===== config.mk =====
export PLATFORM = asap7
export DESIGN_NAME = color_obj_detect_flat
export DESIGN_NICKNAME = d
export VERILOG_FILES = /design/src/rtl/color_obj_detect_pkg.sv /design/src/rtl/color_obj_detect_if.sv /design/src/rtl/color_obj_detect_track.sv /design/src/rtl/color_obj_detect.sv /design/src/flat_wrapper.sv
export SDC_FILE = /design/constraint.sdc
export NUM_CORES = 1
export LEC_CHECK = 0
export ABC_AREA = 1
export BUFFER_PORTS_ARGS = -buffer_cell BUFx2_ASAP7_75t_R
export CAP_MARGIN = 20
export CORE_MARGIN = 1
export CORE_UTILIZATION = 30
export CORNER = BC
export DETAILED_ROUTE_END_ITERATION = 6
export PLACE_DENSITY = 0.51
export SLEW_MARGIN = 20
export SYNTH_ARGS = -nofsm -noshare
export SYNTH_HDL_FRONTEND = slang
export SYNTH_SLANG_ARGS = --single-unit

===== constraint.sdc =====
# times in ps, capacitances in fF
create_clock -name clk -period 448 [get_ports clk]
set_input_delay 44.8 -clock clk [delete_from_list [all_inputs] [get_ports clk]]
set_output_delay 44.8 -clock clk [all_outputs]
set_load 10 [all_outputs]

===== src/rtl/color_obj_detect_pkg.sv =====
// Shared image geometry, colour encodings and helpers for the colour-object detector.
package color_obj_detect_pkg;

  localparam int unsigned c_img_cols     = 80;
  localparam int unsigned c_img_rows     = 60;
  localparam int unsigned c_img_pxls     = c_img_cols * c_img_rows;
  localparam int unsigned c_nb_line_pxls = 7;
  localparam int unsigned c_nb_rows      = 6;
  localparam int unsigned c_nb_img_pxls  = 13;
  localparam int unsigned c_nb_buf       = 12;
  localparam int unsigned c_nb_chan      = 4;

  localparam logic [c_nb_buf-1:0] c_match_color = 12'hFFF;
  localparam logic [c_nb_buf-1:0] c_box_color   = 12'hF0F;

  localparam logic [c_nb_img_pxls-1:0] c_pxls_addr = c_nb_img_pxls'(c_img_pxls);
  localparam logic [c_nb_img_pxls-1:0] c_last_addr = c_nb_img_pxls'(c_img_pxls - 1);
  localparam logic [c_nb_img_pxls-1:0] c_cols_addr = c_nb_img_pxls'(c_img_cols);

  typedef enum logic [1:0] {
    C_SEL_RED   = 2'd0,
    C_SEL_GREEN = 2'd1,
    C_SEL_BLUE  = 2'd2,
    C_SEL_OFF   = 2'd3
  } color_sel_e;

  typedef enum logic {
    TRK_IDLE   = 1'b0,
    TRK_ACTIVE = 1'b1
  } trk_state_e;

  // Bounding box plus matched-pixel count for one frame
  typedef struct packed {
    logic [c_nb_line_pxls-1:0] xmin;
    logic [c_nb_line_pxls-1:0] xmax;
    logic [c_nb_rows-1:0]      ymin;
    logic [c_nb_rows-1:0]      ymax;
    logic [c_nb_img_pxls-1:0]  cnt;
  } bbox_t;

  // Empty working box: min at all-ones, max at zero, so the first match sets both
  localparam bbox_t c_bbox_init = '{xmin: '1, xmax: '0, ymin: '1, ymax: '0, cnt: '0};

  // Selected channel at or above thr_main, the other two at or below thr_other
  function automatic logic pix_match(input logic [c_nb_buf-1:0]  px,
                                     input color_sel_e           sel,
                                     input logic [c_nb_chan-1:0] thr_main,
                                     input logic [c_nb_chan-1:0] thr_other);
    logic [c_nb_chan-1:0] r;
    logic [c_nb_chan-1:0] g;
    logic [c_nb_chan-1:0] b;
    logic                 hit;
    r = px[11:8];
    g = px[7:4];
    b = px[3:0];
    case (sel)
      C_SEL_RED:   hit = (r >= thr_main) && (g <= thr_other) && (b <= thr_other);
      C_SEL_GREEN: hit = (g >= thr_main) && (r <= thr_other) && (b <= thr_other);
      C_SEL_BLUE:  hit = (b >= thr_main) && (r <= thr_other) && (g <= thr_other);
      default:     hit = 1'b0;
    endcase
    return hit;
  endfunction

endpackage


===== src/rtl/color_obj_detect_if.sv =====
// Pixel stream in/out, detection controls and published frame results.
interface color_obj_detect_if;
  import color_obj_detect_pkg::*;

  logic [c_nb_img_pxls-1:0]  addr;
  logic [c_nb_buf-1:0]       din;
  logic                      we;
  logic [1:0]                color_sel;
  logic [c_nb_chan-1:0]      thr_main;
  logic [c_nb_chan-1:0]      thr_other;
  logic                      show_match;
  logic                      show_box;

  logic [c_nb_img_pxls-1:0]  addr_out;
  logic [c_nb_buf-1:0]       dout_out;
  logic                      we_out;
  logic                      frame_done;
  logic                      obj_found;
  logic [c_nb_line_pxls-1:0] xmin;
  logic [c_nb_line_pxls-1:0] xmax;
  logic [c_nb_rows-1:0]      ymin;
  logic [c_nb_rows-1:0]      ymax;
  logic [c_nb_img_pxls-1:0]  pix_cnt;

  modport slave (
    input  addr, din, we, color_sel, thr_main, thr_other, show_match, show_box,
    output addr_out, dout_out, we_out, frame_done, obj_found, xmin, xmax, ymin, ymax, pix_cnt
  );

  modport master (
    output addr, din, we, color_sel, thr_main, thr_other, show_match, show_box,
    input  addr_out, dout_out, we_out, frame_done, obj_found, xmin, xmax, ymin, ymax, pix_cnt
  );

endinterface


===== src/rtl/color_obj_detect_track.sv =====
// Address-to-row/column tracker with frame-active state and end/wrap detection.
// Outputs are registered and aligned with the detector's first pipeline stage.
module pxl_rowcol_track
  import color_obj_detect_pkg::*;
(
  input  logic                      clk,
  input  logic                      rst,
  input  logic                      valid_i,
  input  logic [c_nb_img_pxls-1:0]  addr_i,
  output logic [c_nb_rows-1:0]      row_o,
  output logic [c_nb_line_pxls-1:0] col_o,
  output logic                      act_o,
  output logic                      last_o,
  output logic                      wrap_o
);

  trk_state_e                state_q, state_d;
  logic [c_nb_img_pxls-1:0]  line_base_q, line_base_d;
  logic [c_nb_img_pxls-1:0]  next_base_c;
  logic [c_nb_img_pxls-1:0]  prev_addr_q;
  logic [c_nb_rows-1:0]      row_q, row_d;
  logic [c_nb_line_pxls-1:0] col_q, col_d;
  logic                      act_q, last_q, wrap_q;
  logic                      act_c, last_c, wrap_c;

  // State register
  always_ff @(posedge clk or negedge rst) begin
    if (!rst) state_q <= TRK_IDLE;
    else      state_q <= state_d;
  end

  // Next state: addr 0 opens a frame; last pixel or a backwards jump closes it
  always_comb begin
    state_d = state_q;
    if (valid_i) begin
      if (addr_i == '0)          state_d = TRK_ACTIVE;
      else if (wrap_c || last_c) state_d = TRK_IDLE;
    end
  end

  // Per-write classification; a wrap to addr 0 already belongs to the new frame
  always_comb begin
    wrap_c = 1'b0;
    act_c  = 1'b0;
    last_c = 1'b0;
    if (valid_i) begin
      wrap_c = (state_q == TRK_ACTIVE) && (addr_i < prev_addr_q);
      act_c  = (addr_i == '0) || ((state_q == TRK_ACTIVE) && !wrap_c);
      last_c = act_c && (addr_i == c_last_addr);
    end
  end

  // Row/column arithmetic, advancing at most one line per write
  always_comb begin
    next_base_c = line_base_q + c_cols_addr;
    line_base_d = line_base_q;
    row_d       = row_q;
    col_d       = col_q;
    if (valid_i) begin
      if (addr_i == '0) begin
        line_base_d = '0;
        row_d       = '0;
        col_d       = '0;
      end else if (addr_i >= next_base_c) begin
        line_base_d = next_base_c;
        row_d       = row_q + c_nb_rows'(1);
        col_d       = c_nb_line_pxls'(addr_i - next_base_c);
      end else begin
        col_d       = c_nb_line_pxls'(addr_i - line_base_q);
      end
    end
  end

  // Tracker datapath and stage-aligned flags
  always_ff @(posedge clk or negedge rst) begin
    if (!rst) begin
      line_base_q <= '0;
      prev_addr_q <= '0;
      row_q       <= '0;
      col_q       <= '0;
      act_q       <= 1'b0;
      last_q      <= 1'b0;
      wrap_q      <= 1'b0;
    end else begin
      line_base_q <= line_base_d;
      row_q       <= row_d;
      col_q       <= col_d;
      act_q       <= act_c;
      last_q      <= last_c;
      wrap_q      <= wrap_c;
      if (valid_i) prev_addr_q <= addr_i;
    end
  end

  assign row_o  = row_q;
  assign col_o  = col_q;
  assign act_o  = act_q;
  assign last_o = last_q;
  assign wrap_o = wrap_q;

endmodule


===== src/rtl/color_obj_detect.sv =====
// Colour-threshold object detector: forwards the capture pixel stream two cycles
// late, optionally painted, and publishes per-frame bounding box and match count.
module color_obj_detect
  import color_obj_detect_pkg::*;
(
  input logic               clk,
  input logic               rst,
  color_obj_detect_if.slave bus
);

  logic                      valid_c, start_c, match_c;
  color_sel_e                sel_q, sel_c;
  logic [c_nb_chan-1:0]      thr_main_q, thr_main_c;
  logic [c_nb_chan-1:0]      thr_other_q, thr_other_c;

  logic [c_nb_img_pxls-1:0]  s1_addr_q;
  logic [c_nb_buf-1:0]       s1_din_q;
  logic                      s1_valid_q, s1_match_q;
  logic [c_nb_rows-1:0]      s1_row;
  logic [c_nb_line_pxls-1:0] s1_col;
  logic                      s1_act, s1_last, s1_wrap;

  bbox_t                     work_q, work_d, snap_q, snap_d, base_c, upd_c, res_q;
  logic                      hit_c, pub_q, pub_d, found_q, done_q;
  logic                      in_x_c, in_y_c, border_c;

  logic [c_nb_img_pxls-1:0]  addr_out_q;
  logic [c_nb_buf-1:0]       dout_q, dout_d;
  logic                      we_out_q;

  assign valid_c = bus.we && (bus.addr < c_pxls_addr);
  assign start_c = valid_c && (bus.addr == '0);

  // Frame-start pixel classifies with the live settings it is latching
  always_comb begin
    sel_c       = sel_q;
    thr_main_c  = thr_main_q;
    thr_other_c = thr_other_q;
    if (start_c) begin
      sel_c       = color_sel_e'(bus.color_sel);
      thr_main_c  = bus.thr_main;
      thr_other_c = bus.thr_other;
    end
    match_c = valid_c && pix_match(bus.din, sel_c, thr_main_c, thr_other_c);
  end

  // Detection settings held for the whole frame
  always_ff @(posedge clk or negedge rst) begin
    if (!rst) begin
      sel_q       <= C_SEL_OFF;
      thr_main_q  <= '0;
      thr_other_q <= '0;
    end else if (start_c) begin
      sel_q       <= sel_c;
      thr_main_q  <= thr_main_c;
      thr_other_q <= thr_other_c;
    end
  end

  // Stage 1: latch the write and its match bit
  always_ff @(posedge clk or negedge rst) begin
    if (!rst) begin
      s1_addr_q  <= '0;
      s1_din_q   <= '0;
      s1_valid_q <= 1'b0;
      s1_match_q <= 1'b0;
    end else begin
      s1_addr_q  <= bus.addr;
      s1_din_q   <= bus.din;
      s1_valid_q <= valid_c;
      s1_match_q <= match_c;
    end
  end

  pxl_rowcol_track u_track (
    .clk     (clk),
    .rst     (rst),
    .valid_i (valid_c),
    .addr_i  (bus.addr),
    .row_o   (s1_row),
    .col_o   (s1_col),
    .act_o   (s1_act),
    .last_o  (s1_last),
    .wrap_o  (s1_wrap)
  );

  // Working box update; at a frame end the finished box goes to the snapshot
  always_comb begin
    hit_c  = s1_act && s1_match_q;
    base_c = s1_wrap ? c_bbox_init : work_q;
    upd_c  = base_c;
    if (hit_c) begin
      if (s1_col < base_c.xmin) upd_c.xmin = s1_col;
      if (s1_col > base_c.xmax) upd_c.xmax = s1_col;
      if (s1_row < base_c.ymin) upd_c.ymin = s1_row;
      if (s1_row > base_c.ymax) upd_c.ymax = s1_row;
      if (base_c.cnt != '1)     upd_c.cnt  = base_c.cnt + c_nb_img_pxls'(1);
    end
    work_d = upd_c;
    snap_d = snap_q;
    pub_d  = 1'b0;
    if (s1_wrap) begin
      snap_d = work_q;
      pub_d  = 1'b1;
    end else if (s1_last) begin
      snap_d = upd_c;
      work_d = c_bbox_init;
      pub_d  = 1'b1;
    end
  end

  // Paint: box border over matched colour over the original pixel
  always_comb begin
    in_x_c   = (s1_col >= res_q.xmin) && (s1_col <= res_q.xmax);
    in_y_c   = (s1_row >= res_q.ymin) && (s1_row <= res_q.ymax);
    border_c = bus.show_box && found_q && s1_act &&
               ((((s1_col == res_q.xmin) || (s1_col == res_q.xmax)) && in_y_c) ||
                (((s1_row == res_q.ymin) || (s1_row == res_q.ymax)) && in_x_c));
    dout_d   = s1_din_q;
    if (border_c)                                  dout_d = c_box_color;
    else if (bus.show_match && s1_act && s1_match_q) dout_d = c_match_color;
  end

  // Stage 2: forwarded stream and working statistics
  always_ff @(posedge clk or negedge rst) begin
    if (!rst) begin
      addr_out_q <= '0;
      dout_q     <= '0;
      we_out_q   <= 1'b0;
      work_q     <= c_bbox_init;
      snap_q     <= '0;
      pub_q      <= 1'b0;
    end else begin
      addr_out_q <= s1_addr_q;
      dout_q     <= dout_d;
      we_out_q   <= s1_valid_q;
      work_q     <= work_d;
      snap_q     <= snap_d;
      pub_q      <= pub_d;
    end
  end

  // Publish finished frame results one cycle after the end write leaves stage 2
  always_ff @(posedge clk or negedge rst) begin
    if (!rst) begin
      res_q   <= '0;
      found_q <= 1'b0;
      done_q  <= 1'b0;
    end else begin
      done_q <= pub_q;
      if (pub_q) begin
        found_q <= (snap_q.cnt != '0);
        res_q   <= (snap_q.cnt != '0) ? snap_q : '0;
      end
    end
  end

  assign bus.addr_out   = addr_out_q;
  assign bus.dout_out   = dout_q;
  assign bus.we_out     = we_out_q;
  assign bus.frame_done = done_q;
  assign bus.obj_found  = found_q;
  assign bus.xmin       = res_q.xmin;
  assign bus.xmax       = res_q.xmax;
  assign bus.ymin       = res_q.ymin;
  assign bus.ymax       = res_q.ymax;
  assign bus.pix_cnt    = res_q.cnt;

endmodule


===== src/flat_wrapper.sv =====
// flat-port wrapper written by rule: the top's interface ports become plain ports
module color_obj_detect_flat import color_obj_detect_pkg::*;
  (clk, rst, bus_addr, bus_din, bus_we, bus_color_sel, bus_thr_main, bus_thr_other, bus_show_match, bus_show_box, bus_addr_out, bus_dout_out, bus_we_out, bus_frame_done, bus_obj_found, bus_xmin, bus_xmax, bus_ymin, bus_ymax, bus_pix_cnt);
  color_obj_detect_if bus_i ();
  input logic clk;
  input logic rst;
  input wire logic [$bits(bus_i.addr)-1:0] bus_addr;
  input wire logic [$bits(bus_i.din)-1:0] bus_din;
  input wire logic [$bits(bus_i.we)-1:0] bus_we;
  input wire logic [$bits(bus_i.color_sel)-1:0] bus_color_sel;
  input wire logic [$bits(bus_i.thr_main)-1:0] bus_thr_main;
  input wire logic [$bits(bus_i.thr_other)-1:0] bus_thr_other;
  input wire logic [$bits(bus_i.show_match)-1:0] bus_show_match;
  input wire logic [$bits(bus_i.show_box)-1:0] bus_show_box;
  output wire logic [$bits(bus_i.addr_out)-1:0] bus_addr_out;
  output wire logic [$bits(bus_i.dout_out)-1:0] bus_dout_out;
  output wire logic [$bits(bus_i.we_out)-1:0] bus_we_out;
  output wire logic [$bits(bus_i.frame_done)-1:0] bus_frame_done;
  output wire logic [$bits(bus_i.obj_found)-1:0] bus_obj_found;
  output wire logic [$bits(bus_i.xmin)-1:0] bus_xmin;
  output wire logic [$bits(bus_i.xmax)-1:0] bus_xmax;
  output wire logic [$bits(bus_i.ymin)-1:0] bus_ymin;
  output wire logic [$bits(bus_i.ymax)-1:0] bus_ymax;
  output wire logic [$bits(bus_i.pix_cnt)-1:0] bus_pix_cnt;
  assign bus_i.addr = bus_addr;
  assign bus_i.din = bus_din;
  assign bus_i.we = bus_we;
  assign bus_i.color_sel = bus_color_sel;
  assign bus_i.thr_main = bus_thr_main;
  assign bus_i.thr_other = bus_thr_other;
  assign bus_i.show_match = bus_show_match;
  assign bus_i.show_box = bus_show_box;
  assign bus_addr_out = bus_i.addr_out;
  assign bus_dout_out = bus_i.dout_out;
  assign bus_we_out = bus_i.we_out;
  assign bus_frame_done = bus_i.frame_done;
  assign bus_obj_found = bus_i.obj_found;
  assign bus_xmin = bus_i.xmin;
  assign bus_xmax = bus_i.xmax;
  assign bus_ymin = bus_i.ymin;
  assign bus_ymax = bus_i.ymax;
  assign bus_pix_cnt = bus_i.pix_cnt;
  color_obj_detect u_core (.clk(clk), .rst(rst), .bus(bus_i));
endmodule

### After elaboration in Yosys (flattened, before gate mapping)

Index checks and enable logic that the tools add are counted.

* register bits after elaboration: 226
* input port bits: 40
* output and inout port bits: 67
* word-level logic and storage cells: 133

* add/subtract/negate cells: 5
* magnitude comparators: 17
* equal/unequal tests: 8
* multiplexer cells: 31
* reduce and logical (&&, ||, !) cells: 36

Operators with widths (count)
* 39-bit 2-to-1 mux: 7
* 13-bit 2-to-1 mux: 3
* 7-bit 2-to-1 mux: 4
* 12-bit 2-to-1 mux: 2
* 6-bit 2-to-1 mux: 4
* 1-bit logical AND: 22
* 7-bit == test: 2
* 7-bit subtractor: 2
* 13-bit by 1-bit adder with 13-bit output, second input constant: 1
* 13-bit by 7-bit adder with 13-bit output, second input constant: 1
* 13-bit == test, second input constant: 1
* 13-bit >= comparator: 1
* 13-bit zero test: 1
* 13-bit < comparator: 1
* 13-bit < comparator, second input constant: 1
* 13-bit inequality test, second input constant: 1
* 13-bit nonzero test: 1
* 6-bit == test: 2
* 4-bit >= comparator: 3
* 4-bit less-or-equal comparator: 3
* 4-bit 2-to-1 mux: 2
* 7-bit >= comparator: 1
* 7-bit > comparator: 1
* 7-bit less-or-equal comparator: 1
* 16 further kinds: 29

### Logic depth before layout (Yosys ltp)

Gate-level depths: netlist (run 1).

* word-level depth: 10
* mapped depth: 19
* mapped depth without buffers: 19

### By module

From an unflattened synthesis (run 1), not the netlist that was laid out.

* cell total of the unflattened synthesis: 1379
* area, all modules: 189.292 um2

Modules (own cells, without submodules)
* color_obj_detect: instances 1, cells an instance 1085, area an instance 149.460 um2, seq. area each 69.372 um2
* pxl_rowcol_track: instances 1, cells an instance 294, area an instance 39.833 um2, seq. area each 14.784 um2

### Worst setup path after synthesis (run 1)

Ideal clock, no wire load.

* path kind: register to register
* start point: reg u_core.u_track.line_base_q[5]
* end point: reg u_core.u_track.col_q[6] (netlist: u_core.u_track.col_o[6])
* arrival time: 355.3 ps
* path slack: 77.7 ps
* stages on the path, launching flop included: 20
* clock period less this slack: 370.3 ps
* cells stage by stage: DFFASRHQNx1 OAI21x1 NAND2x2 NOR2x2 NAND2x2 NAND2x2 XOR2x1 NAND2x2 NOR2x2 NAND2x2 NAND2x2 XOR2x2 FAx1 INVx1 FAx1 XOR2x2 INVx1 OAI21x1 NAND2x1 OAI21x1

* longest elaborated chain between the ends: 4
* elaborated cells between the ends (all ways): 6
* classes of those cells: add/sub (3); order compare (1); mux (2)

RTL lines
* from (decl): line color_obj_detect_track.sv:18 `logic [c_nb_img_pxls-1:0] line_base_q, line_base_d;`
* from (signal assigned): line color_obj_detect_track.sv:85 `line_base_q <= line_base_d;`
* 13-bit by 7-bit adder with 13-bit output: line color_obj_detect_track.sv:55 `next_base_c = line_base_q + c_cols_addr;`
* 13-bit >= comparator or 7-bit subtractor (tied branches): line color_obj_detect_track.sv:64, color_obj_detect_track.sv:67
* 7-bit 2-to-1 mux *: line color_obj_detect_track.sv:64 `end else if (addr_i >= next_base_c) begin`
* 7-bit 2-to-1 mux *: line color_obj_detect_track.sv:60 `if (addr_i == '0) begin`
* to (signal assigned): line color_obj_detect_track.sv:87 `col_q <= col_d;`
* to (decl): line color_obj_detect_track.sv:22 `logic [c_nb_line_pxls-1:0] col_q, col_d;`

Every way passes the cells marked *; elsewhere a longest branch is shown, timed or not.
A chain may end at the register's enable or synchronous reset.

### Worst setup path after layout (run 1)

Same ends and word-level chain as after synthesis.

==> summary.md, run 1 <==
| Metric | Value |
|---|---|
| Routed Antenna Nets | 0 |
| Final global-route overflow total | 0 |
| Share of cells above drive strength 1 | between 20 and 25% |
| Required time of the worst setup path | ~500 ps |
| Cts repair resizes | 0 |
| Port Buf Inserts | ~110 |
| Worst hold slack | 3.18 ps |
| Clock tree root driver cell | BUFx8 |
| Source of the worst register-to-register timing path | u_core.u_track.line_base_q[5]$_DFFE_PN0P_ |
| Multi-input gate area in the final layout | around 84 µm² |
| Sum of net half-perimeters after detailed placement | ~2.9 mm |
| TritonCTS Buffers | 15 |
| Cell count after synthesis | between 1000 and 1500 |
| Sequential share of the synthesized area | about 46% |
| Setup CP Type | flip-flop to flip-flop |
| Reg2Reg Depth | 19 |
| Die footprint | between 700 and 800 µm² |
| Cell leakage power | 104 nW |
| Total global-route track usage | slightly below 7% |
| Filler cell count | between 2000 and 3000 |
| IR Drop Worst-Case VDD | 3.85 mV |
| Fin. Hold Viols | 0 |
| Antenna diodes | 0 |
| Drt wl/cell | between 2 and 2.5 µm |
| Drt initial violations | 185 |
| Post-synthesis instance area | between 150 and 200 µm² |
| Synth warn | 1 |
| Area share of the largest cell type after synthesis | a little under half |
| Placement row count | 91 |
| Share of the cycle needed by the critical path after routing | roughly 90% |
| Detail-routed via count per cell | about 6.5 |
| Storage cell area | between 80 and 90 µm² |
| Nature of the critical path startpoint | flip-flop |
| Utilization after layout | 35.3% |
| Crit-path max FO | 7 |
| Wire length of the first global-routing pass | 6.20 mm |
| Capturing point of the worst reg2reg path | u_core.u_track.col_o[6]$_DFFE_PN0P_ |
| Clk sink count | 222 |
| Top cell type by total area after synthesis | DFFASRHQNx1 |
| Largest net degree at the start of global routing | 85 |
| Maximum clock frequency | 2530 MHz |
| Initial standard-cell utilization of the core | ~30% |
| RSZ-0062 raised after global routing | false |
| DRC errors left | 0 |
| Setup slack, reg-to-reg | between 50 and 60 ps |
| Status | completed |
| Weighted congestion reported at the end of routability-driven placement | about 0.54 |
| Max transition margin | between 50 and 60% |
| Arrival time at the worst endpoint | 447 ps |
| Detailed Routing Iterations Pass 1 | 4 |
| Total routed wirelength | between 3 and 4 mm |
| Average footprint of a synthesized cell | 0.142 µm² |
| Count of final max-slew check failures | 0 |
| Total number of nets in the final design | around 1700 |
| Vias in the first global route | between 10000 and 15000 |
| Final setup violating endpoints | 0 |
| Area inside the core boundary | between 600 and 700 µm² |
| Clock input transition at the sequential cells of the worst setup and hold paths | between 10 and 15 ps |
| Die height | 26.7 µm |
| Area Overhead vs Synth | 16.8% |
| Number of distinct standard cells referenced by the synthesized netlist | 45 |
| Slew at the pin with the worst max-slew slack | around 160 ps |
| Synthesized flop and latch total | 222 |
| Crit path from | u_core.u_track.line_base_q[5]$_DFFE_PN0P_ |
| Clock H-tree levels | 1 |
| Period minus WS final | 395 ps |
| Maximum clock insertion buffer count | 3 |
| Category of the worst setup path capture point | flip-flop |
| TNS Setup | 0 ps |
| Cell types with the largest area share after synthesis | DFFASRHQNx1 (46%), NOR2x1 (6.5%), NAND2x1 (5.9%) |
| Clock tree from TritonCTS | done |
| Worst min-delay path category | input port to flip-flop |
| Final worst clock skew | 5.83 ps |
| Pwr per Cell Area | roughly 13000 mW/mm² |
| Vias after detailed routing | approximately 12000 |
| Design Power | between 2 and 3 mW |
| Number of placed I/O pins | approximately 110 |
| Die span in x | roughly 27 µm |
| Clock latency of the later-clocked register in the worst-skew pair | between 60 and 70 ps |
| # Max-Cap Violations | 0 |
| Critical path destination | u_core.u_track.col_o[6]$_DFFE_PN0P_ |
==> cells by family after synthesis <==
kind of cell,count (synthesis),share of synthesized area (%)
AOI/OAI and AO/OA,336,21.3
xor gates and xnor gates,42,3.70
adders and majority gates,14,1.08
buffers and inverters,287,8.00
DFF,222,46.0
other,2,0.0478
and+or+nand+nor,389,19.8
==> worst min-delay path by stage <==
stage                                  start                           endpoint  slack [ps]  cells after the start
5_1_grt                     bus_thr_other[3]  u_core.thr_other_q[3]$_DFFE_PN0P_           1                      3
3_3_place_gp   u_core.s1_addr_q[9]$_DFF_PN0_   u_core.bus.addr_out[9]$_DFF_PN0_          31                      1
3_5_place_dp   u_core.s1_addr_q[9]$_DFF_PN0_   u_core.bus.addr_out[9]$_DFF_PN0_          31                      1
6_report                    bus_thr_other[3]  u_core.thr_other_q[3]$_DFFE_PN0P_           3                      3
4_1_cts                     bus_thr_other[3]  u_core.thr_other_q[3]$_DFFE_PN0P_         0.7                      3
2_1_floorplan                            rst        u_core.sel_q[0]$_DFFE_PN1P_          19                      0
==> registers in the layout (all words and copies together), names as in the netlist, 9 cells and up <==
register	count
u_core.bus.pix_cnt	13
u_core.work_q	39
u_core.bus.addr_out	13
u_core.u_track.prev_addr_q	13
u_core.s1_addr_q	13
u_core.u_track.line_base_q	9
u_core.snap_q	39
u_core.s1_din_q	12
u_core.bus.dout_out	12
==> cell usage in the layout (no fill, tap or decap), types with 4 or more instances in the layout <==
cell type and instances:
INVx1 225, DFFASRHQNx1 222, TIEHIx1 222, BUFx2 162
NOR2x1 135, NAND2x1 123, AO21x1 73, OAI21x1 69
AND2x2 54, AOI21x1 51, AO22x1 40, AND3x1 32
OA21x2 30, XOR2x2 28, OA22x2 23, AOI22x1 20
BUFx16f 13, MAJx2 12, XNOR2x2 12, NAND3x1 11
OA211x2 10, BUFx3 10, NAND2x2 7, OAI22x1 6
INVx2 6, NOR3x1 5, AND4x1 5, BUFx12 5
OR2x2 4, AOI211x1 4, BUFx8 4, BUFx6f 4
==> per-stage QoR <==
| step | worst slack (ps) | cells | cell area, µm² |
|---|---|---|---|
| after global placement | 59.2 | 1761 | 203 |
| after global routing | 32.6 | 1844 | 214 |
| after CTS | 51.7 | 1843 | 213 |
| final | 52.9 | 1844 | 214 |
| after floorplan | 77.7 | 1513 | 193 |
| after detailed placement | 53.2 | 1761 | 203 |
==> power by group <==
part	switching, mW	internal, mW	leakage, nW
combinational	0.681	0.508	73.0
sequential	0.139	0.764	24.8
clock	0.290	0.372	6.16
total	1.11	1.64	104
==> layout make-up <==
type | instances | area share (%)
repair buffers | 177 | 6.38
multi-input cells | 781 | 39.3
inverters | 233 | 4.84
clock buffers | 22 | 2.71
flip-flops and latches | 222 | 39.4
clock inverters | 4 | 0.328
tie cells | 223 | 4.56
well taps | 182 | 2.48
==> per-layer routing <==
metal  GRT usage [%]  wire length, µm
M2              15.9             1630
M3              14.4             2020
M4              1.36              213
M5             0.936               86
M6                 0                0
M7                 0                0
==> cell usage after synthesis, drive strengths merged <==
cell type  instances
INV              233
DFFASRHQN        222
NOR2             138
NAND2            130
AO21              76
OAI21             69
AND2              55
BUF               54
AOI21             51
AO22              40
AND3              32
OA21              30
XOR2              30
OA22              23
AOI22             20
MAJ               12
NAND3             12
XNOR2             12
OA211             10
OAI22              6
AND4               5
NOR3               5
AOI211             4
OR2                4
AND5               3
AO221              3
AO32               3
OR3                3
FA                 2
AOI221             1
OR4                1
OR5                1
TIEHI              1
TIELO              1
==> what timing repair did <==
action                                  in CTS  in global routing
hold buffers                                56                  0
setup buffers                                0                  0
hold endpoints to repair                    36                  0
endpoints found under the setup margin       0                  0
==> critical path: stages (launching register included) <==
cell,delay (ps)
DFFASRHQNx1,58
OAI21x1,45
NAND2x2,22
NOR2x2,19
NAND2x2,11
NAND2x2,16
XOR2x1,22
NAND2x2,11
NOR2x2,10
NAND2x2,11
NAND2x2,16
XOR2x2,27
FAx1,15
INVx1,12
FAx1,19
XOR2x2,32
INVx1,8
OAI21x1,7
NAND2x1,8
OAI21x1,9
Note: power is estimated with default switching activity, not from simulation.
==> inputs of run 2 (changes only) <==
CELL_PAD_IN_SITES_DETAIL_PLACEMENT = 1   (was not set)
CELL_PAD_IN_SITES_GLOBAL_PLACEMENT = 1   (was not set)
PLACE_DENSITY = 0.58   (was 0.51)
==> run 2 against run 1 <==
Compared with the run above:
- die area did not move
- worst hold slack improved by 1.3 ps
- power fell by 2.8%
- utilization fell by 0.21 points
- sequential power barely moved
- first-iteration DRC count rose by 32%
- setup slack got worse by 5.6 ps
- cell count fell by 0.27%
- fmax fell by 1.4%
- wire length rose by 6.8%
- critical path type unchanged
- largest cell class unchanged
- largest power group unchanged
- highest routed layer unchanged
==> summary.md, run 2 (synthesized netlist as in run 1, its figures left out) <==
| Metric | Value |
|---|---|
| Design Power | 2.68 mW (-2.8%) |
| # Max-Cap Violations | 0 (unchanged) |
| IR Drop Worst-Case VDD | 3.29 mV (-15%) |
| Final setup violating endpoints | 0 (unchanged) |
| Reg2Reg Depth | 18 (-1) |
| Sum of net half-perimeters after detailed placement | 3.02 mm (+4.7%) |
| Count of final max-slew check failures | 0 (unchanged) |
| TNS Setup | 0 ps (unchanged) |
| Fin. Hold Viols | 0 (unchanged) |
| Placement row count | 91 (unchanged) |
| Maximum clock insertion buffer count | 3 (unchanged) |
| Area inside the core boundary | 605 µm² (unchanged) |
| Arrival time at the worst endpoint | 448 ps (about the same) |
| Clock H-tree levels | 1 (unchanged) |
| Setup slack, reg-to-reg | 47 ps (-6 ps) |
| Largest net degree at the start of global routing | 66 (-22%) |
| Number of buffers inserted to repair setup after CTS | 0 (unchanged) |
| Final worst clock skew | 6.86 ps (+1.02 ps) |
| Period minus WS final | 401 ps (+5.58 ps) |
| Cell leakage power | 103 nW (-1.2%) |
| Crit-path max FO | 7 (unchanged) |
| Leading cell type in the layout, fill and taps excluded | INVx1 |
| Number of placed I/O pins | 107 (unchanged) |
| Commonest non-fill, non-tap cells in the layout | INVx1 (225), DFFASRHQNx1 (222), TIEHIx1 (222) |
| Weighted congestion reported at the end of routability-driven placement | 0.541 (+0.75%) |
| Delay of the slowest cell on the worst path | 58 ps (about the same) |
| Required time of the worst setup path | 495 ps (-5 ps) |
| TritonCTS Buffers | 15 (unchanged) |
| Filler cell count | 3491 (+19%) |
| Uppermost routed layer | M5 |
| Status | completed |
| M4 wire length | 169 µm (-21%) |
| Clock latency of the later-clocked register in the worst-skew pair | 65 ps (about the same) |
| Number of stages on the worst hold path | 2 (-1) |
| Vias after detailed routing | 12200 (+1.4%) |
| Die span in x | 26.7 µm (unchanged) |
| DRC errors left | 0 (unchanged) |
| Share of the cycle needed by the critical path after routing | 89.4% (+1.2 points) |
| Sequence of cells on the critical path | OAI21x1, NAND2x2, NOR2x2, AOI21x1, OAI21x1, NAND2x1, NOR2x1, AOI21x1, NAND2x2, XOR2x2, FAx1, INVx1, FAx1, XOR2x2, INVx1, OAI21x1, NAND2x1, OAI21x1 |
| Area Overhead vs Synth | 16.1% |
| Vias in the first global route | 11800 (+2.1%) |
| Number of hold buffers added after cts | 51 (-8.9%) |
| Antenna diodes | 0 (unchanged) |
| Nature of the critical path startpoint | flip-flop |
| Cts repair resizes | 0 (unchanged) |
| Multi-input gate area in the final layout | 84.0 µm² (unchanged) |
| Setup CP Type | flip-flop to flip-flop |
| Clk sink count | 222 (unchanged) |
| Share of cells above drive strength 1 | 23.8% (-0.23 points) |
| Cell with the largest stage delay on the worst path | DFFASRHQNx1 |
| Dominant cell type by count on the critical path | OAI21x1 |
| M3 wire length | 2.18 mm (+7.8%) |
| Detail-routed via count per cell | 6.64 (+1.7%) |
| Total routed wire length on the M2 layer | 1.76 mm (+7.8%) |
| Total routed wirelength | 4.22 mm (+6.8%) |
| Drt wl/cell | 2.29 µm (+7.0%) |
| Total global-route track usage | 7.19% (+0.45 points) |
| Clock input transition at the sequential cells of the worst setup and hold paths | 13 ps (about the same) |
| Regs by FF count | u_core.snap_q x39, u_core.work_q x39 |
| Wire length of the first global-routing pass | 6.53 mm (+5.4%) |
| Final global-route overflow total | 0 (unchanged) |
| Total number of nets in the final design | 1692 (-0.18%) |
| Detailed Routing Iterations Pass 1 | 3 (-1) |
| Initial standard-cell utilization of the core | 30.2% (unchanged) |
| Port Buf Inserts | 106 (unchanged) |
| Die footprint | 712 µm² (unchanged) |
| Slew at the pin with the worst max-slew slack | 155 ps (-1.69 ps) |
| Pwr per Cell Area | 12600 mW/mm² (-2.2%) |
| Storage cell area | 84.2 µm² (unchanged) |
| Routed Antenna Nets | 0 (unchanged) |
| Max transition margin | 51.4% (+0.53 points) |
| Drt initial violations | 244 (+32%) |
| Clock tree from TritonCTS | done |
| Die height | 26.7 µm (unchanged) |
| Maximum clock frequency | 2500 MHz (-1.4%) |
| Utilization after layout | 35.1% (-0.21 points) |
| Category of the worst setup path capture point | flip-flop |
| Worst min-delay path category | input port to flip-flop |
| RSZ-0062 raised after global routing | false |
| Clock tree root driver cell | BUFx8 |
[run 2: cell types whose count changed in the layout (fill, tap and decap cells not counted), sizes merged]
cell  previous run  this run
BUF            199       193
INV            236       237
[run 2: final cells by class]
cell class / instances / area share, %
Inverter: 233 / 4.87
Timing Repair Buffer: 174 / 6.33
Clock buffer: 19 / 2.20
Sequential cell: 222 / 39.6
Multi-Input combinational cell: 781 / 39.6
Clock inverter: 5 / 0.336
Tie cell: 223 / 4.59
Tap cell: 182 / 2.50
[run 2: worst max-delay path, delay by kind of cell, from the launching register on]
kind	cells	cell delay, ps
DFF	1	58
xor gates and xnor gates	2	59
and+or+nand+nor	6	92
adders and majority gates	2	35
AOI/OAI and AO/OA	6	114
buffers and inverters	2	20
[run 2: per-stage QoR]
stage	setup slack, ps	hold slack, ps	area [µm²]	instances
6_report	47.3	4.43	212	1839
4_1_cts	45.3	0.0727	212	1834
5_1_grt	31.0	2.78	212	1839
3_3_place_gp	58.2	31.1	203	1759
2_1_floorplan	77.7	19.0	193	1513
3_5_place_dp	50.4	31.3	203	1759
[run 2: per-layer routing]
layer  track usage [%]  vias to the layer above
M2                16.9                     7121
M1                   -                     4619
M3                15.5                      380
M6                   0                        0
M4                1.23                       97
M7                   0                        -
M5                1.21                        0
[run 2: worst paths after layout]
path                                                           start                                   to
max                        u_core.u_track.line_base_q[5]$_DFFE_PN0P_  u_core.u_track.col_o[6]$_DFFE_PN0P_
min                                                     bus_addr[12]       u_core.s1_addr_q[12]$_DFF_PN0_
max reg2reg                u_core.u_track.line_base_q[5]$_DFFE_PN0P_  u_core.u_track.col_o[6]$_DFFE_PN0P_
min reg2reg                            u_core.s1_addr_q[0]$_DFF_PN0_     u_core.bus.addr_out[0]$_DFF_PN0_
max in group asynchronous                                        rst        u_core.snap_q[11]$_DFFE_PN0P_
min in group asynchronous                                        rst          u_core.work_q[25]$_DFF_PN0_
[run 2: report_power, final]
group          internal, mW  switching, mW
Clock                 0.294          0.284
Sequential            0.764          0.140
Combinational         0.507          0.687
Total                  1.57           1.11
==> inputs of run 3 (changes only) <==
BUFFER_PORTS_ARGS = -buffer_cell BUFx4_ASAP7_75t_R   (was -buffer_cell BUFx2_ASAP7_75t_R)
==> run 3 against run 2 <==
Compared with the run above:
- clock skew is 0.87 ps lower
- sequential power barely moved
- register-to-register slack got worse by 6 ps
- non-clock buffer count fell by 1
- fmax fell by 1.4%
- setup slack got worse by 5.7 ps
- first-iteration DRC count shrank 32%
- combinational power hardly changed
- critical endpoint unchanged
- highest routed layer unchanged
==> summary.md, run 3 (synthesized netlist as in run 1, its figures left out) <==
| Metric | Value |
|---|---|
| Switching part of the total | 40.3% (-1.3 points) |
| Crit-path max FO | 7 (unchanged) |
| Number of placed I/O pins | 107 (unchanged) |
| Category of the worst setup path capture point | flip-flop |
| Sequential group share of total power | 32.9% (-0.9 points) |
| Final global-route overflow total | 0 (unchanged) |
| TritonCTS Buffers | 15 (unchanged) |
| Maximum clock insertion buffer count | 3 (unchanged) |
| Vias in the first global route | 12100 (+2.7%) |
| Clock latency of the later-clocked register in the worst-skew pair | 64 ps (about the same) |
| Post-route cell area | 215 µm² (+1.4%) |
| Wire length of the first global-routing pass | 6.56 mm (+0.44%) |
| Placement row count | 91 (unchanged) |
| Clock input transition at the sequential cells of the worst setup and hold paths | 13 ps (about the same) |
| Final worst clock skew | 5.99 ps (-0.871 ps) |
| DRC errors left | 0 (unchanged) |
| Period minus WS final | 406 ps (+5.66 ps) |
| Detailed Routing Iterations Pass 1 | 3 (unchanged) |
| Post-Place Setup Slack | 49.2 ps (-1.13 ps) |
| TNS Setup | 0 ps (unchanged) |
| Die span in x | 26.7 µm (unchanged) |
| Pwr per Cell Area | 12800 mW/mm² (+1.2%) |
| Worst hold slack | 6.17 ps (+1.74 ps) |
| Area Overhead vs Synth | 17.7% |
| Routed Antenna Nets | 0 (unchanged) |
| Status | completed |
| Total global-route track usage | 7.19% (+0.0080 points) |
| Switching Power | 1.11 mW (-0.55%) |
| Area inside the core boundary | 605 µm² (unchanged) |
| Share of the cycle needed by the critical path after routing | 90.7% (+1.3 points) |
| Clock tree from TritonCTS | done |
| Nature of the critical path startpoint | flip-flop |
| Fin. Hold Viols | 0 (unchanged) |
| Final setup violating endpoints | 0 (unchanged) |
| Die footprint | 712 µm² (unchanged) |
| # Max-Cap Violations | 0 (unchanged) |
| Total routed wirelength | 4.20 mm (-0.45%) |
| Utilization after layout | 35.6% (+0.48 points) |
| Total number of nets in the final design | 1691 (-0.059%) |
| Cell leakage power | 106 nW (+3.3%) |
| Die height | 26.7 µm (unchanged) |
| Area of placed instances | 206 µm² (+1.5%) |
| Design Power | 2.75 mW (+2.6%) |
| Internal power of the cells | 1.64 mW (+4.8%) |
| Detail-routed via count per cell | 6.61 (-0.49%) |
| IR Drop Worst-Case VDD | 3.35 mV (+1.8%) |
| Arrival time at the worst endpoint | 453 ps (+5 ps) |
| Maximum clock frequency | 2460 MHz (-1.4%) |
| Regs by FF count | u_core.snap_q x39, u_core.work_q x39 |
| RSZ-0062 raised after global routing | false |
| Share of cells above drive strength 1 | 23.7% (-0.046 points) |
| Count of final max-slew check failures | 0 (unchanged) |
| Antenna diodes | 0 (unchanged) |
| Proportion of power drawn by the clock network | 22.5% (+0.9 points) |
| Drt initial violations | 167 (-32%) |
| Cts repair resizes | 0 (unchanged) |
| Port Buf Inserts | 106 (unchanged) |
| Setup CP Type | flip-flop to flip-flop |
| Clk sink count | 222 (unchanged) |
| Weighted congestion reported at the end of routability-driven placement | 0.542 (+0.31%) |
| Required time of the worst setup path | 495 ps (about the same) |
| Max transition margin | 40.1% (-11 points) |
| Worst min-delay path category | input port to flip-flop |
| Non-filler instance count after layout | 1838 (-0.054%) |
| Combinational Power Share | 44.6% (about the same) |
| Sum of net half-perimeters after detailed placement | 3.02 mm (+0.20%) |
| Vias after detailed routing | 12200 (-0.54%) |
| Clock tree root driver cell | BUFx8 |
| Slew at the pin with the worst max-slew slack | 192 ps (+36.2 ps) |
| Clock H-tree levels | 1 (unchanged) |
| Initial standard-cell utilization of the core | 30.2% (unchanged) |
| Largest net degree at the start of global routing | 67 (+1.5%) |
| Leading cell type in the layout, fill and taps excluded | INVx1 |
| Commonest non-fill, non-tap cells in the layout | INVx1 (225), DFFASRHQNx1 (222), TIEHIx1 (222) |
| Final worst setup slack | 41.7 ps (-5.66 ps) |
| Cell total after placement | 1760 (+0.057%) |
| Drt wl/cell | 2.28 µm (-0.40%) |
run 3: path summary, 6_finish.rpt:
kind	from	end	slack, ps	cells after the start
max	u_core.u_track.line_base_q[5]$_DFFE_PN0P_	u_core.u_track.col_o[6]$_DFFE_PN0P_	42	18
max in group asynchronous	rst	u_core.work_q[36]$_DFF_PN1_	331	4
min reg2reg	u_core.s1_addr_q[10]$_DFF_PN0_	u_core.bus.addr_out[10]$_DFF_PN0_	28	1
min	bus_color_sel[1]	u_core.sel_q[1]$_DFFE_PN1P_	6	3
min in group asynchronous	rst	u_core.work_q[26]$_DFF_PN0_	14	3
max reg2reg	u_core.u_track.line_base_q[5]$_DFFE_PN0P_	u_core.u_track.col_o[6]$_DFFE_PN0P_	42	18
run 3: power by group through the flow:
stage          combinational [mW]  clock (mW)  sequential (mW)
6_report                     1.22       0.619            0.903
3_3_place_gp                 1.22           0            0.918
3_5_place_dp                 1.22           0            0.920
4_1_cts                      1.24       0.634            0.906
5_1_grt                      1.28       0.656            0.915
2_1_floorplan                1.06           0            0.870
run 3: worst max-delay path, stage by stage, from the launching register on:
cell	delay (ps)
DFFASRHQNx1	58
OAI21x1	45
NAND2x2	22
NOR2x2	20
AOI21x1	16
OAI21x1	20
NAND2x1	11
NOR2x1	13
AOI21x1	17
NAND2x2	21
XOR2x2	27
FAx1	15
INVx1	12
FAx1	19
XOR2x2	32
INVx1	8
OAI21x1	7
NAND2x1	8
OAI21x1	9
run 3: repair_timing:
item / 4_1_cts / 5_1_grt
hold buffers: 54 / 0
endpoints found under the hold margin: 40 / 0
setup buffers: 0 / 0
run 3: layout make-up:
cell class / count / area [µm²]
Tie cell: 223 / 9.75
Multi-Input combinational cell: 781 / 84.0
Fill cell: 3468 / 390
Inverter: 233 / 10.3
Clock buffer: 20 / 5.37
Timing Repair Buffer: 173 / 16.0
Tap cell: 182 / 5.31
Clock inverter: 4 / 0.321
Sequential cell: 222 / 84.2
run 3: metal layers:
layer | vias to the layer above | routed length, µm | global-route usage (%)
M1 | 4617 | - | -
M7 | - | 0 | 0
M5 | 0 | 120 | 1.30
M2 | 7088 | 1730 | 16.4
M4 | 106 | 165 | 1.25
M3 | 340 | 2190 | 15.9
M6 | 0 | 0 | 0
